--- src/rtl/serial_pattern_transmitter.sv ---
// Serial pattern source: shifts a latched WIDTH-bit pattern out MSB-first,
// repeated for a programmable number of frames with an optional idle gap.
module serial_pattern_transmitter #(
  parameter int unsigned WIDTH = 4,
  parameter int unsigned GAP   = 0
) (
  input  logic             clock,
  input  logic             reset,
  input  logic             start,
  input  logic [WIDTH-1:0] pattern,
  input  logic [7:0]       frames,
  output logic             out,
  output logic             out_valid,
  output logic             busy,
  output logic             done
);

  localparam int unsigned BW = $clog2(WIDTH);
  localparam int unsigned GW = (GAP < 2) ? 1 : $clog2(GAP);
  localparam logic [BW-1:0] LAST_BIT = BW'(WIDTH - 1);
  localparam logic [GW-1:0] GAP_LOAD = GW'(GAP - 1);

  typedef enum logic [1:0] {
    ST_IDLE  = 2'd0,
    ST_SHIFT = 2'd1,
    ST_GAP   = 2'd2
  } state_t;

  state_t           state, state_next;
  logic [WIDTH-1:0] shreg, shreg_next;
  logic [BW-1:0]    bit_cnt, bit_cnt_next;
  logic [7:0]       frame_cnt, frame_cnt_next;
  logic [GW-1:0]    gap_cnt, gap_cnt_next;
  logic             out_next, out_valid_next, busy_next, done_next;

  // State, counters and registered outputs; reset overrides everything.
  always_ff @(posedge clock) begin
    if (reset) begin
      state     <= ST_IDLE;
      shreg     <= '0;
      bit_cnt   <= '0;
      frame_cnt <= '0;
      gap_cnt   <= '0;
      out       <= 1'b0;
      out_valid <= 1'b0;
      busy      <= 1'b0;
      done      <= 1'b0;
    end else begin
      state     <= state_next;
      shreg     <= shreg_next;
      bit_cnt   <= bit_cnt_next;
      frame_cnt <= frame_cnt_next;
      gap_cnt   <= gap_cnt_next;
      out       <= out_next;
      out_valid <= out_valid_next;
      busy      <= busy_next;
      done      <= done_next;
    end
  end

  // Next-state logic; the shift register rotates so that after a full frame it
  // holds the original pattern again, which doubles as the reload for the next frame.
  always_comb begin
    state_next     = state;
    shreg_next     = shreg;
    bit_cnt_next   = bit_cnt;
    frame_cnt_next = frame_cnt;
    gap_cnt_next   = gap_cnt;
    done_next      = 1'b0;

    case (state)
      ST_IDLE: begin
        if (start) begin
          state_next     = ST_SHIFT;
          shreg_next     = pattern;
          bit_cnt_next   = LAST_BIT;
          frame_cnt_next = (frames == 8'd0) ? 8'd1 : frames;
        end
      end
      ST_SHIFT: begin
        shreg_next = {shreg[WIDTH-2:0], shreg[WIDTH-1]};
        if (bit_cnt != '0) begin
          bit_cnt_next = bit_cnt - BW'(1);
        end else if (frame_cnt > 8'd1) begin
          frame_cnt_next = frame_cnt - 8'd1;
          bit_cnt_next   = LAST_BIT;
          if (GAP > 0) begin
            state_next   = ST_GAP;
            gap_cnt_next = GAP_LOAD;
          end
        end else begin
          state_next     = ST_IDLE;
          frame_cnt_next = 8'd0;
          done_next      = 1'b1;
        end
      end
      ST_GAP: begin
        if (gap_cnt == '0) begin
          state_next = ST_SHIFT;
        end else begin
          gap_cnt_next = gap_cnt - GW'(1);
        end
      end
      default: state_next = ST_IDLE;
    endcase

    busy_next      = (state_next != ST_IDLE);
    out_valid_next = (state_next == ST_SHIFT);
    out_next       = (state_next == ST_SHIFT) & shreg_next[WIDTH-1];
  end

endmodule
--- config.mk ---
export PLATFORM = ihp-sg13g2
export DESIGN_NAME = serial_pattern_transmitter
export DESIGN_NICKNAME = d
export VERILOG_FILES = /design/src/rtl/serial_pattern_transmitter.sv
export SDC_FILE = /design/constraint.sdc
export NUM_CORES = 1
export LEC_CHECK = 0
export ABC_AREA = 0
export BUFFER_PORTS_ARGS = -buffer_cell sg13g2_buf_4
export CAP_MARGIN = 30
export CORE_AREA = 18 18 81 84
export CTS_BUF_LIST = sg13g2_buf_16
export DETAILED_ROUTE_END_ITERATION = 8
export DIE_AREA = 0 0 99 102
export PLACE_DENSITY_LB_ADDON = 0.15
export RECOVER_POWER = 50
export REMOVE_ABC_BUFFERS = 1
export SYNTH_ARGS = -nofsm -noshare
export SYNTH_HDL_FRONTEND = slang
export SYNTH_SLANG_ARGS = --single-unit
--- constraint.sdc ---
create_clock -name clock -period 0.9 [get_ports clock]
set_input_delay 0.18 -clock clock [delete_from_list [all_inputs] [get_ports clock]]
set_output_delay 0.18 -clock clock [all_outputs]
set_load 0.02 [all_outputs]
== After elaboration in Yosys (flattened, before gate mapping) ==
Cells that the tools add are included.

* Logic and storage cells: 49
* Output and inout bits: 4
* Input port bits: 15
* Register bits after elaboration: 21

* Muxes and demuxes: 18
* Eq/ne operators: 6
* Bitwise gates (word level): 2
* Order comparisons: 1
* Add/subtract/negate cells: 3
* Reduce and logical (&&, ||, !) cells: 9

{| class="wikitable"
|+ Operators with widths
! cell !! number
|-
| $mux W8 || 4
|-
| $pmux W8 S2 || 1
|-
| $mux W2 || 7
|-
| $gt A8 B1 Y1 const B || 1
|-
| $logic_not A8 Y1 || 1
|-
| $pmux W4 S2 || 1
|-
| $sub A8 B1 Y8 const B || 1
|-
| $pmux W2 S3 || 1
|-
| $reduce_and A3 Y1 || 2
|-
| $reduce_bool A2 Y1 || 3
|-
| $eq A2 B1 Y1 const B || 2
|-
| $mux W4 || 1
|-
| $ne A2 B2 Y1 const B || 2
|-
| $pmux W2 S2 || 1
|-
| $ne A3 B3 Y1 const B || 1
|-
| $reduce_or A3 Y1 || 1
|-
| $eq A2 B2 Y1 const B || 1
|-
| $logic_not A2 Y1 || 1
|-
| $mux W1 || 2
|-
| $reduce_and A2 Y1 || 1
|-
| $sub A2 B1 Y2 const B || 1
|-
| $and A1 B1 Y1 || 1
|-
| $not A1 Y1 || 1
|-
| $sub A1 B1 Y1 const B || 1
|}

== Depth between registers and ports, before layout ==
Gate-level depths: netlist of the first run.

* Depth after elaboration: 6
* Gate-level depth with buffers: 6
* Mapped depth without buffers: 4

== Worst setup path after synthesis of the first run ==
No wires, ideal clock.

* Path kind: reg-to-reg
* Start: register frame_cnt[2]
* End: register bit_cnt[1]
* Slack: -0.014 ns
* Clock period less this slack: 0.914 ns
* Stages on the path, launching flop included: 5
* Setup time: 0.124 ns
* Data arrival time: 0.791 ns
* Required time: 0.776 ns
* Path through: dfrbpq_1 -> nor4_2 -> a21oi_2 -> a221oi_1 -> nor2_1

* Word-level cells in the longest chain between the ends: 3

{| class="wikitable"
|+ Ends and longest elaborated chain
! what !! line !! RTL
|-
| from (decl) || 32 || <nowiki>logic [7:0] frame_cnt, frame_cnt_next;</nowiki>
|-
| from (signal assigned) || 52 || <nowiki>frame_cnt <= frame_cnt_next;</nowiki>
|-
| $gt A8 B1 Y1 || 84 || <nowiki>end else if (frame_cnt > 8'd1) begin</nowiki>
|-
| $ne A3 B3 Y1 (no line) || n/a ||
|-
| $reduce_and A3 Y1 (no line) || n/a ||
|-
| to (signal assigned) || 51 || <nowiki>bit_cnt <= bit_cnt_next;</nowiki>
|-
| to (decl) || 31 || <nowiki>logic [BW-1:0] bit_cnt, bit_cnt_next;</nowiki>
|}

Every way passes these cells.
A chain may end at the register's enable or synchronous reset.

== Worst setup path in the final report of the first run ==
* Start: register frame_cnt[3]
* End: register out

* Word-level cells in the longest chain between the ends: 6

{| class="wikitable"
|+ Ends and longest elaborated chain
! what !! line !! RTL
|-
| $gt A8 B1 Y1 || 84 ||
|-
| $mux W2 || 84 ||
|-
| $mux W2 || 82 || <nowiki>if (bit_cnt != '0) begin</nowiki>
|-
| $pmux W2 S3 || 71 || <nowiki>case (state)</nowiki>
|-
| $eq A2 B1 Y1 || 109 || <nowiki>out_next = (state_next == ST_SHIFT) & shreg_next[WIDTH-1];</nowiki>
|-
| $and A1 B1 Y1 || 109 ||
|-
| to (signal assigned) || 54 || <nowiki>out <= out_next;</nowiki>
|-
| to (decl) || 12 || <nowiki>output logic out,</nowiki>
|}

Every way passes these cells.

==> flow_summary.rst, run 1 <==
.. list-table::
   :header-rows: 1

   * - Metric
     - Value
   * - Count of different cell masters after synthesis
     - 28
   * - Mean area per synthesized cell
     - approximately 16 um^2
   * - Taps Inserted
     - 0
   * - Clock tree from TritonCTS
     - done
   * - Count of pins over their slew limit
     - 0
   * - Highest-delay cell along the critical path
     - sg13g2_dfrbpq_2
   * - Number of instances in the placed design
     - 180
   * - Commonest non-fill, non-tap cell in the layout
     - sg13g2_buf_1
   * - Antenna violations before repair
     - 0
   * - Top Ports
     - 19
   * - Cells after Synth
     - around 120
   * - Detailed-route wire length
     - between 4000 and 5000 um
   * - Hold Buf Count CTS
     - 0
   * - Die Area
     - just over 10000 um^2
   * - Y dimension of the die
     - 102 um
   * - Clk Latency, worst-skew pair
     - roughly 130 ps
   * - Initial DRC count
     - about 130
   * - Cell type with the highest aggregate area in the netlist
     - sg13g2_dfrbpq_1
   * - DR DRC count
     - 0
   * - Achievable clock frequency
     - ~1000 MHz
   * - Overflow left after global routing
     - 0
   * - Antenna diode count
     - 0
   * - Initial core utilization
     - 45.7%
   * - Ratio of cells with drive above 1 in the final layout
     - 27.4%
   * - Fillers
     - approximately 200
   * - Kind of end point of the critical path
     - flop
   * - CTS sink count
     - 17
   * - Power Dens Cells
     - 1010 nW/um^2
   * - Number of nets in the layout
     - ~210
   * - Global-route usage over all layers
     - 6.16%
   * - Status
     - finished, violations left
   * - Num CTS Buffers
     - 5
   * - Maximum number of pins on one net before global-route repair
     - 9
   * - Leading post-synthesis cells by cell area
     - sg13g2_dfrbpq_1, sg13g2_o21ai_1, sg13g2_nor2_1
   * - Peak VDD IR
     - between 8000 and 9000 uV
   * - Leading cell types in the layout, fill and taps excluded
     - sg13g2_buf_1, sg13g2_tiehi, sg13g2_buf_4, sg13g2_nor2_1, sg13g2_dfrbpq_1
   * - Pins over their fanout limit
     - 0
   * - Share of synthesized area occupied by flip-flops and latches
     - a little under half
   * - Critical-path cell list
     - buf_2 -> nor4_2 -> buf_2 -> nand2_2 -> buf_8 -> o21ai_1 -> nor4_2
   * - Clk slew on worst S/H paths
     - ~20 ps
   * - Leakage power total
     - around 95 nW
   * - Htree depth
     - 2
   * - Worst setup path class
     - reg -> reg
   * - Maximum clock skew at final layout
     - between 0.6 and 0.7 ps
   * - Required time at the endpoint of the critical path
     - between 900 and 1000 ps
   * - Via count of the first global-routing pass
     - 1128
   * - DP Wirelength
     - 3190 um
   * - Count of yosys warnings during synthesis
     - 1
   * - Path class of the lowest-slack min-delay path
     - in -> reg
   * - Floorplan row count
     - 17
   * - Maximum fanout encountered on the critical timing path
     - 4
   * - Area of the mapped netlist
     - 1830 um^2
   * - Final cycle utilization of the critical path
     - 109%
   * - Smallest setup slack after layout
     - -79.8 ps
   * - Total negative slack for setup checks
     - -641 ps
   * - GP Congestion
     - a little over 0.5
   * - Max-capacitance violation count
     - 0
   * - Synthesis-stage register bit count
     - 17
   * - Count of final hold-check violations
     - 0
   * - Placeable Area
     - between 4000 and 5000 um^2
   * - Via count of the routed design
     - around 1.1k
   * - Port Buffer Count
     - 18
   * - Unrepaired setup endpoints after global routing
     - yes
   * - X dimension of the die
     - 99 um
   * - Final routed wire length divided by cell count
     - about 21 um
   * - DRT Pass-1 Iters
     - 4
   * - Setup-failing EPs final
     - 12
   * - Area overhead of the layout relative to synthesis
     - 54.1%
   * - Pre-CTS setup slack
     - -70.2 ps
   * - Category of the worst setup path launch point
     - flop
   * - Worst slew margin relative to its limit
     - a little over 90%
   * - Cell at the root of the clock tree
     - sg13g2_buf_16
   * - Residual antenna-violating net count after detailed routing
     - 0
   * - Shortest clock period the worst path allows after layout
     - between 900 and 1000 ps
   * - Final non-filler cell total
     - roughly 200
   * - Max stage delay on crit path
     - ~190 ps
   * - Slew @ Worst Pin
     - around 190 ps
   * - Signal arrival time at the worst endpoint
     - roughly 1000 ps
   * - Portion of synthesized cell area occupied by the leading cell type
     - between 40% and 50%
   * - Violations in the final reports
     - negative setup slack
   * - Mean number of vias per cell
     - around 5.6
   * - Maximum clock insertion buffer count
     - 2
   * - First-pass GRT wire length
     - about 6700 um
[registers in the layout, indices dropped and copies added, names as in the netlist]
| name | flops |
|---|---|
| done | 1 |
| out_valid | 1 |
| out | 1 |
| shreg | 4 |
| bit_cnt | 2 |
| frame_cnt | 8 |
[where the power goes]
group / switching, W / internal (W)
clock: 0.000262 / 0.000817
sequential: 0.0000326 / 0.00112
combinational: 0.000302 / 0.000301
total: 0.000597 / 0.00224
[kinds of logic (layout without fill, tap and decap cells)]
logic type | count (synthesis) | after routing | share of synthesized area, %
flops | 17 | 17 | 45.5
other cells | 1 | 17 | 0.396
buf+inv | 11 | 74 | 4.66
compound gates | 38 | 38 | 21.8
mux | 4 | 4 | 3.96
simple gates | 47 | 47 | 23.7
[stage by stage]
| stage | power [W] | hold WS, ps | instance area [um^2] | util, % |
|---|---|---|---|---|
| 2_1_floorplan | 0.00141 | 233 | 1890 | - |
| 3_3_place_gp | 0.00163 | 292 | 2410 | 60.2 |
| 3_5_place_dp | 0.00164 | 296 | 2410 | 60.2 |
| 4_1_cts | 0.00277 | 216 | 2710 | 67.6 |
| 5_1_grt | 0.00296 | 227 | 2820 | 70.4 |
| 6_report | 0.00284 | 219 | 2820 | 70.4 |
[layer usage]
metal	GRT usage, %	vias to the layer above	wire (um)
Metal5	0	-	0
Metal4	0	0	262
Metal3	9.36	45	1650
Metal2	15.9	479	2160
Metal1	-	586	-
[path summary, 6_finish.rpt]
kind	cells after the start	from	endpoint	slack, ps
setup / recovery	7	frame_cnt[3]$_SDFFE_PP0P_	out$_SDFF_PP0_	-80
hold / removal	2	reset	frame_cnt[1]$_SDFFE_PP0P_	220
setup reg to reg	7	frame_cnt[3]$_SDFFE_PP0P_	out$_SDFF_PP0_	-80
hold reg to reg	2	shreg[1]$_SDFFE_PP0P_	shreg[2]$_SDFFE_PP0P_	300
[Yosys cell counts]
master / n
sg13g2_mux2_1: 4
sg13g2_nand4_1: 1
sg13g2_and2_1: 1
sg13g2_tiehi: 1
sg13g2_a21oi_2: 2
sg13g2_nand2b_1: 1
sg13g2_or4_1: 1
sg13g2_inv_2: 1
sg13g2_o21ai_1: 12
sg13g2_a21o_1: 1
sg13g2_nor2_1: 14
sg13g2_buf_1: 4
sg13g2_a221oi_1: 5
sg13g2_nor4_2: 2
sg13g2_nor4_1: 4
sg13g2_nor2b_2: 1
sg13g2_nand3_1: 3
sg13g2_buf_4: 1
sg13g2_nor3_2: 1
sg13g2_dfrbpq_1: 17
sg13g2_nand2_1: 10
sg13g2_a22oi_1: 7
sg13g2_inv_1: 3
sg13g2_buf_2: 2
sg13g2_nor2b_1: 2
sg13g2_a21oi_1: 11
sg13g2_nor3_1: 4
sg13g2_or2_1: 2
[worst max-delay path: cells and delay by family, from the launching register on]
family | cells | cell delay (ps)
flops | 1 | 190
compound gates | 1 | 140
buf+inv | 3 | 310
simple gates | 3 | 220
[final cells by class]
type / count / area (um^2) / share of cell area (%)
Inverter: 4 / 21.8 / 0.772
Clock inverter: 3 / 16.3 / 0.579
Clock buffer: 5 / 227 / 8.04
Sequential cell: 17 / 840 / 29.8
Tie cell: 17 / 123 / 4.37
Timing Repair Buffer: 62 / 644 / 22.8
Multi-Input combinational cell: 89 / 949 / 33.6
[timing repair]
item / in CTS / in global routing
resized for setup: 13 / 14
setup endpoints to repair: 13 / 14
pin swaps: 6 / 16
cloned: 0 / 0
endpoints found under the hold margin: 0 / 0
setup buffers: 3 / 6
No activity file was read; power rests on OpenSTA's default activity.
==> run 2, diff against run 1 <==
Settings changed: RECOVER_POWER 50 to default, SKIP_LAST_GASP from default to 1.
==> run 2 against run 1 <==
Effect of this change: the run still ends with negative setup slack unresolved; final area grew 0.39%; non-clock buffer count is the same; first-iteration DRC count grew 4.7%.
==> flow_summary.rst, run 2 (synthesis results as in run 1) <==
.. list-table::
   :header-rows: 1

   * - Metric
     - Value
   * - DR DRC count
     - 0 (unchanged)
   * - Kind of end point of the critical path
     - flop (unchanged)
   * - Register with the most flip-flops
     - frame_cnt (unchanged)
   * - Clk slew on worst S/H paths
     - 20 ps (about the same)
   * - Worst slew margin relative to its limit
     - 92.5% (was 92.4%)
   * - Max-capacitance violation count
     - 0 (unchanged)
   * - Placeable Area
     - 4010 um^2 (unchanged)
   * - Hold Buf Count CTS
     - 0 (unchanged)
   * - Final worst hold slack
     - 217 ps (was 219 ps)
   * - Clk Latency, worst-skew pair
     - 130 ps (about the same)
   * - Number of flip-flops in the largest register
     - 8 (unchanged)
   * - DP Wirelength
     - 3190 um (unchanged)
   * - Maximum number of pins on one net before global-route repair
     - 9 (unchanged)
   * - Antenna violations before repair
     - 0 (unchanged)
   * - DRT Pass-1 Iters
     - 4 (unchanged)
   * - Global-route usage over all layers
     - 6.16% (unchanged)
   * - Clock tree from TritonCTS
     - done (unchanged)
   * - Biggest regs
     - frame_cnt x8, shreg x4, bit_cnt x2 (unchanged)
   * - Port Buffer Count
     - 18 (unchanged)
   * - Area overhead of the layout relative to synthesis
     - 54.7% (was 54.1%)
   * - Top Ports
     - 19 (unchanged)
   * - Initial DRC count
     - 135 (was 129)
   * - Antenna diode count
     - 0 (unchanged)
   * - Overflow left after global routing
     - 0 (unchanged)
   * - Die Area
     - 10100 um^2 (unchanged)
   * - Start of the worst register-to-register path
     - frame_cnt[3]$_SDFFE_PP0P_ (unchanged)
   * - Htree depth
     - 2 (unchanged)
   * - Hold_sp
     - reset (unchanged)
   * - Maximum clock insertion buffer count
     - 2 (unchanged)
   * - Total routed wire length on the Metal2 layer
     - 2130 um (was 2160 um)
   * - Peak VDD IR
     - 11500 uV (was 8110 uV)
   * - Worst setup path class
     - reg -> reg (unchanged)
   * - Ratio of cells with drive above 1 in the final layout
     - 28.9% (was 27.4%)
   * - Detailed-routed wire length on Metal3
     - 1640 um (was 1650 um)
   * - GP Congestion
     - 0.518 (unchanged)
   * - Shortest clock period the worst path allows after layout
     - 980 ps (about the same)
   * - Min-Delay Endpoint
     - frame_cnt[1]$_SDFFE_PP0P_ (unchanged)
   * - Count of final hold-check violations
     - 0 (unchanged)
   * - Leakage power total
     - 95.5 nW (was 94.9 nW)
   * - Metal4 wirelength from detailed routing
     - 313 um (was 262 um)
   * - Startpoint of the most critical setup path
     - frame_cnt[3]$_SDFFE_PP0P_ (unchanged)
   * - Achievable clock frequency
     - 1020 MHz (about the same)
   * - First-pass GRT wire length
     - 6690 um (unchanged)
   * - Status
     - finished, violations left (unchanged)
   * - Count of pins over their slew limit
     - 0 (unchanged)
   * - Residual antenna-violating net count after detailed routing
     - 0 (unchanged)
   * - Floorplan row count
     - 17 (unchanged)
   * - Violations in the final reports
     - negative setup slack (unchanged)
   * - Number of nets in the layout
     - 211 (unchanged)
   * - X dimension of the die
     - 99 um (unchanged)
   * - Mean number of vias per cell
     - 5.62 (was 5.63)
   * - Final cell utilization of the core
     - 70.6% (was 70.4%)
   * - Endpoint of the worst-slack reg-to-reg timing path
     - frame_cnt[5]$_SDFFE_PP0P_ (was out$_SDFF_PP0_)
   * - Maximum fanout encountered on the critical timing path
     - 4 (unchanged)
   * - Final routed wire length divided by cell count
     - 20.7 um (about the same)
   * - Taps Inserted
     - 0 (unchanged)
   * - Final Cell Area
     - 2830 um^2 (was 2820 um^2)
   * - Via count of the first global-routing pass
     - 1128 (unchanged)
   * - Unrepaired setup endpoints after global routing
     - yes (unchanged)
   * - Initial core utilization
     - 45.7% (unchanged)
   * - Slew @ Worst Pin
     - 189 ps (was 191 ps)
   * - Pre-CTS setup slack
     - -70.2 ps (unchanged)
   * - Final cycle utilization of the critical path
     - 109% (about the same)
   * - Setup-failing EPs final
     - 12 (unchanged)
   * - Category of the worst setup path launch point
     - flop (unchanged)
   * - Num CTS Buffers
     - 5 (unchanged)
   * - Via count of the routed design
     - 1108 (was 1110)
   * - Signal arrival time at the worst endpoint
     - 990 ps (about the same)
   * - CTS sink count
     - 17 (unchanged)
   * - Register-to-Register Path Depth
     - 7 (unchanged)
   * - Required time at the endpoint of the critical path
     - 910 ps (about the same)
   * - Path class of the lowest-slack min-delay path
     - in -> reg (unchanged)
   * - Power Dens Cells
     - 1000 nW/um^2 (was 1010 nW/um^2)
   * - Commonest non-fill, non-tap cell in the layout
     - sg13g2_buf_1 (unchanged)
   * - Worst hold stages
     - 2 (unchanged)
   * - Area of placed instances
     - 2410 um^2 (unchanged)
   * - Y dimension of the die
     - 102 um (unchanged)
   * - Pins over their fanout limit
     - 0 (unchanged)
   * - Smallest setup slack after layout
     - -79.8 ps (about the same)
   * - Worst setup slack for register-to-register paths
     - -80 ps (about the same)
   * - Detailed-route wire length
     - 4080 um (was 4070 um)
   * - Cell at the root of the clock tree
     - sg13g2_buf_16 (unchanged)
   * - Maximum clock skew at final layout
     - 0.562 ps (was 0.659 ps)
   * - Leading cell types in the layout, fill and taps excluded
     - sg13g2_buf_1, sg13g2_buf_4, sg13g2_tiehi, sg13g2_nor2_1 (was sg13g2_buf_1, sg13g2_tiehi, sg13g2_buf_4, sg13g2_nor2_1, sg13g2_dfrbpq_1)
==> run 2: cell type report <==
class | instances | area, um^2
Timing Repair Buffer | 62 | 659
Fill cell | 192 | 1180
Inverter | 4 | 23.6
Tie cell | 17 | 123
Sequential cell | 17 | 842
Multi-Input combinational cell | 89 | 942
Clock inverter | 3 | 16.3
Clock buffer | 5 | 227
==> run 2: per-layer routing <==
metal	vias to the layer above	part of all wire (%)	track usage, %
Metal3	52	40	9.36
Metal1	584	-	-
Metal2	472	52	15.9
Metal5	-	0	0
Metal4	0	7.7	0
==> run 2: critical path, stage by stage, from the launching register on <==
cell	delay (ps)
sg13g2_dfrbpq_2	190
sg13g2_buf_2	80
sg13g2_nor4_2	80
sg13g2_buf_2	140
sg13g2_buf_1	90
sg13g2_a221oi_1	90
sg13g2_o21ai_1	110
sg13g2_a21oi_1	80
==> run 2: per-stage QoR <==
| step | setup TNS, ps | total power [W] | std cells |
|---|---|---|---|
| after floorplan | -1450 | 0.00141 | 127 |
| after global placement | -279 | 0.00163 | 180 |
| after detailed placement | -487 | 0.00164 | 180 |
| after CTS | -101 | 0.00277 | 191 |
| after global routing | -1450 | 0.00296 | 197 |
| final | -598 | 0.00284 | 197 |
==> run 2: worst max-delay path by stage <==
stage | end | slack, ps
finish | frame_cnt[5]$_SDFFE_PP0P_ | -80
global route | frame_cnt[6]$_SDFFE_PP0P_ | -160
CTS | frame_cnt[5]$_SDFFE_PP0P_ | -30
detailed placement | frame_cnt[6]$_SDFFE_PP0P_ | -70
global placement | out$_SDFF_PP0_ | -40
floorplan | frame_cnt[0]$_SDFFE_PP0P_ | -220
==> run 2: power by group <==
part	internal [W]	total [W]	switching, W
clock	0.000817	0.00108	0.000262
combinational	0.000305	0.000604	0.000299
sequential	0.00112	0.00116	0.0000333
==> run 2: timing repair <==
item | 4_1_cts | 5_1_grt
setup endpoints to repair | 13 | 14
resized for setup | 13 | 13
setup buffers | 3 | 6
pin swaps | 6 | 15
==> run 3, diff against run 2 <==
Settings changed: ABC_CLOCK_PERIOD_IN_PS from default to 900, MAX_ROUTING_LAYER from default to Metal4.
==> run 3 against run 2 <==
Effect of this change: the flow still finishes with violations (negative setup slack); largest power group unchanged; maximum frequency fell by 0.20%; combinational power barely moved; critical endpoint is now out$_SDFF_PP0_; clock power barely moved; final area did not move; final cell count did not move; critical path depth did not move; via count fell by 0.63%; sequential share of layout area did not move; sequential power barely moved.
==> flow_summary.rst, run 3 (synthesis results as in run 1) <==
.. list-table::
   :header-rows: 1

   * - Metric
     - Value
   * - Required time at the endpoint of the critical path
     - 910 ps (about the same)
   * - Slew @ Worst Pin
     - 183 ps (was 189 ps)
   * - Reg area
     - 842 um^2 (unchanged)
   * - Worst setup slack for register-to-register paths
     - -80 ps (about the same)
   * - Kind of end point of the critical path
     - flop (unchanged)
   * - Detailed-route wire length
     - 4070 um (was 4080 um)
   * - Highest-delay cell along the critical path
     - sg13g2_dfrbpq_2 (unchanged)
   * - Combinational Power Share
     - 21.3% (about the same)
   * - Design Power
     - 0.00284 W (about the same)
   * - Residual antenna-violating net count after detailed routing
     - 0 (unchanged)
   * - Maximum clock skew at final layout
     - 0.612 ps (was 0.562 ps)
   * - Commonest non-fill, non-tap cell in the layout
     - sg13g2_buf_1 (unchanged)
   * - Fraction of power consumed by sequential logic
     - 40.7% (was 40.8%)
   * - GP Congestion
     - 0.644 (was 0.518)
   * - Area used by multi-input combinational logic
     - 942 um^2 (unchanged)
   * - Num CTS Buffers
     - 5 (unchanged)
   * - DP Wirelength
     - 3190 um (unchanged)
   * - Fillers
     - 192 (unchanged)
   * - DRT Pass-1 Iters
     - 4 (unchanged)
   * - Power Dens Cells
     - 1000 nW/um^2 (about the same)
   * - Antenna diode count
     - 0 (unchanged)
   * - Smallest setup slack after layout
     - -81.7 ps (was -79.8 ps)
   * - Peak VDD IR
     - 11500 uV (about the same)
   * - Internal portion of total power
     - 0.00225 W (about the same)
   * - Max-capacitance violation count
     - 0 (unchanged)
   * - Area overhead of the layout relative to synthesis
     - 54.7% (unchanged)
   * - Maximum number of pins on one net before global-route repair
     - 9 (unchanged)
   * - Top Ports
     - 19 (unchanged)
   * - Final non-filler cell total
     - 197 (unchanged)
   * - Max stage delay on crit path
     - 190 ps (about the same)
   * - Signal arrival time at the worst endpoint
     - 990 ps (about the same)
   * - Maximum clock insertion buffer count
     - 2 (unchanged)
   * - Cell at the root of the clock tree
     - sg13g2_buf_16 (unchanged)
   * - Worst setup path class
     - reg -> reg (unchanged)
   * - Critical-path cell list
     - buf_2 -> nor4_2 -> buf_2 -> nand2_2 -> buf_8 -> o21ai_1 -> nor4_2 (was buf_2 -> nor4_2 -> buf_2 -> buf_1 -> a221oi_1 -> o21ai_1 -> a21oi_1)
   * - Category of the worst setup path launch point
     - flop (unchanged)
   * - Count of pins over their slew limit
     - 0 (unchanged)
   * - CP bufs+invs
     - 3 (unchanged)
   * - Startpoint of the most critical setup path
     - frame_cnt[3]$_SDFFE_PP0P_ (unchanged)
   * - Register-to-Register Path Depth
     - 7 (unchanged)
   * - Register with the most flip-flops
     - frame_cnt (unchanged)
   * - Final cycle utilization of the critical path
     - 109% (about the same)
   * - Endpoint of the worst-slack reg-to-reg timing path
     - out$_SDFF_PP0_ (was frame_cnt[5]$_SDFFE_PP0P_)
   * - Placeable Area
     - 4010 um^2 (unchanged)
   * - Total negative slack for setup checks
     - -631 ps (was -598 ps)
   * - Die Area
     - 10100 um^2 (unchanged)
   * - Overflow left after global routing
     - 0 (unchanged)
   * - First-pass GRT wire length
     - 6720 um (was 6690 um)
   * - Via count of the routed design
     - 1101 (was 1108)
   * - Global-route usage over all layers
     - 8.51% (was 6.16%)
   * - Leading cell types in the layout, fill and taps excluded
     - sg13g2_buf_1, sg13g2_buf_4, sg13g2_tiehi, sg13g2_nor2_1 (unchanged)
   * - Initial DRC count
     - 116 (was 135)
   * - Hold Buf Count CTS
     - 0 (unchanged)
   * - Final routed wire length divided by cell count
     - 20.6 um (was 20.7 um)
   * - Mean number of vias per cell
     - 5.59 (was 5.62)
   * - Ratio of cells with drive above 1 in the final layout
     - 28.9% (unchanged)
   * - Status
     - finished, violations left (unchanged)
   * - Worst slew margin relative to its limit
     - 92.7% (was 92.5%)
   * - Antenna violations before repair
     - 0 (unchanged)
   * - Worst Setup EP
     - out$_SDFF_PP0_ (was frame_cnt[5]$_SDFFE_PP0P_)
   * - Achievable clock frequency
     - 1020 MHz (about the same)
   * - X dimension of the die
     - 99 um (unchanged)
   * - Violations in the final reports
     - negative setup slack (unchanged)
   * - CTS sink count
     - 17 (unchanged)
   * - Initial core utilization
     - 45.7% (unchanged)
   * - Clk Latency, worst-skew pair
     - 130 ps (about the same)
   * - Count of final hold-check violations
     - 0 (unchanged)
   * - DR DRC count
     - 0 (unchanged)
   * - Htree depth
     - 2 (unchanged)
   * - Pins over their fanout limit
     - 0 (unchanged)
   * - Taps Inserted
     - 0 (unchanged)
   * - Floorplan row count
     - 17 (unchanged)
   * - Number of instances in the placed design
     - 180 (unchanged)
   * - Clock tree from TritonCTS
     - done (unchanged)
   * - Start of the worst register-to-register path
     - frame_cnt[3]$_SDFFE_PP0P_ (unchanged)
   * - Port Buffer Count
     - 18 (unchanged)
   * - Switching Power
     - 0.000596 W (was 0.000594 W)
   * - Setup-failing EPs final
     - 12 (unchanged)
   * - Crit-path leading delay family
     - buffers and inverters (unchanged)
   * - Shortest clock period the worst path allows after layout
     - 982 ps (was 980 ps)
   * - Clk slew on worst S/H paths
     - 20 ps (about the same)
   * - Y dimension of the die
     - 102 um (unchanged)
   * - Maximum fanout encountered on the critical timing path
     - 4 (unchanged)
   * - Switching Fraction
     - 21.0% (was 20.9%)
   * - Clock network fraction of design power
     - 37.9% (was 38.0%)
   * - Unrepaired setup endpoints after global routing
     - yes (unchanged)
   * - Path class of the lowest-slack min-delay path
     - in -> reg (unchanged)
   * - Via count of the first global-routing pass
     - 1136 (was 1128)
   * - Biggest regs
     - frame_cnt x8, shreg x4, bit_cnt x2 (unchanged)
   * - Pre-CTS setup slack
     - -70.2 ps (unchanged)
   * - Number of flip-flops in the largest register
     - 8 (unchanged)
   * - Critical path depth in cells
     - 7 (unchanged)
   * - Leakage power total
     - 95.5 nW (unchanged)
   * - Number of nets in the layout
     - 211 (unchanged)
-- run 3: cell counts in the layout (fill, tap and decap cells not counted) --
No cell type changed its count.
-- run 3: metrics by stage --
stage               instance area, um^2  hold WS [ps]  util (%)
floorplan                          1890           233         -
global placement                   2410           292      60.2
detailed placement                 2410           296      60.2
CTS                                2710           216      67.6
global route                       2830           227      70.6
finish                             2830           219      70.6
-- run 3: worst min-delay path by stage --
stage	slack, ps	endpoint	from	cells past startpoint
finish	220	frame_cnt[1]$_SDFFE_PP0P_	reset	2
global route	230	frame_cnt[1]$_SDFFE_PP0P_	reset	2
CTS	220	frame_cnt[1]$_SDFFE_PP0P_	reset	2
detailed placement	300	shreg[2]$_SDFFE_PP0P_	shreg[1]$_SDFFE_PP0P_	2
global placement	290	shreg[0]$_SDFFE_PP0P_	shreg[3]$_SDFF_PP0_	2
floorplan	230	bit_cnt[0]$_SDFFE_PP0P_	reset	1
-- run 3: power by group through the flow --
stage	sequential (W)	clock (W)	combinational, W
floorplan	0.00118	0	0.000229
global placement	0.00116	0	0.000474
detailed placement	0.00116	0	0.000483
CTS	0.00116	0.00110	0.000514
global route	0.00116	0.00113	0.000662
finish	0.00116	0.00108	0.000606
-- run 3: layer usage --
layer	up-vias	global-route usage (%)	wire length, um
Metal1	585	-	-
Metal2	474	15.9	2200
Metal3	42	9.40	1640
Metal4	0	0	223
Metal5	-	-	0
-- run 3: timing repair --
| action | CTS | global route |
|---|---|---|
| setup buffers | 3 | 6 |
| pin swaps | 6 | 15 |
| endpoints found under the setup margin | 13 | 14 |
| resized for setup | 13 | 13 |
-- run 3: final cells by class --
cell class / instances / share of cell area (%)
multi-input combinational: 89 / 33.2
sequential: 17 / 29.7
timing repair buffer: 62 / 23.3
clock buffer: 5 / 8.01
tie: 17 / 4.36
inverter: 4 / 0.833
clock inverter: 3 / 0.577
-- run 3: worst register-to-register path: cells and delay by family (launching register included) --
family | cells | stage delay [ps]
compound gates | 1 | 140
buf+inv | 3 | 310
simple gates | 3 | 230
flops | 1 | 190
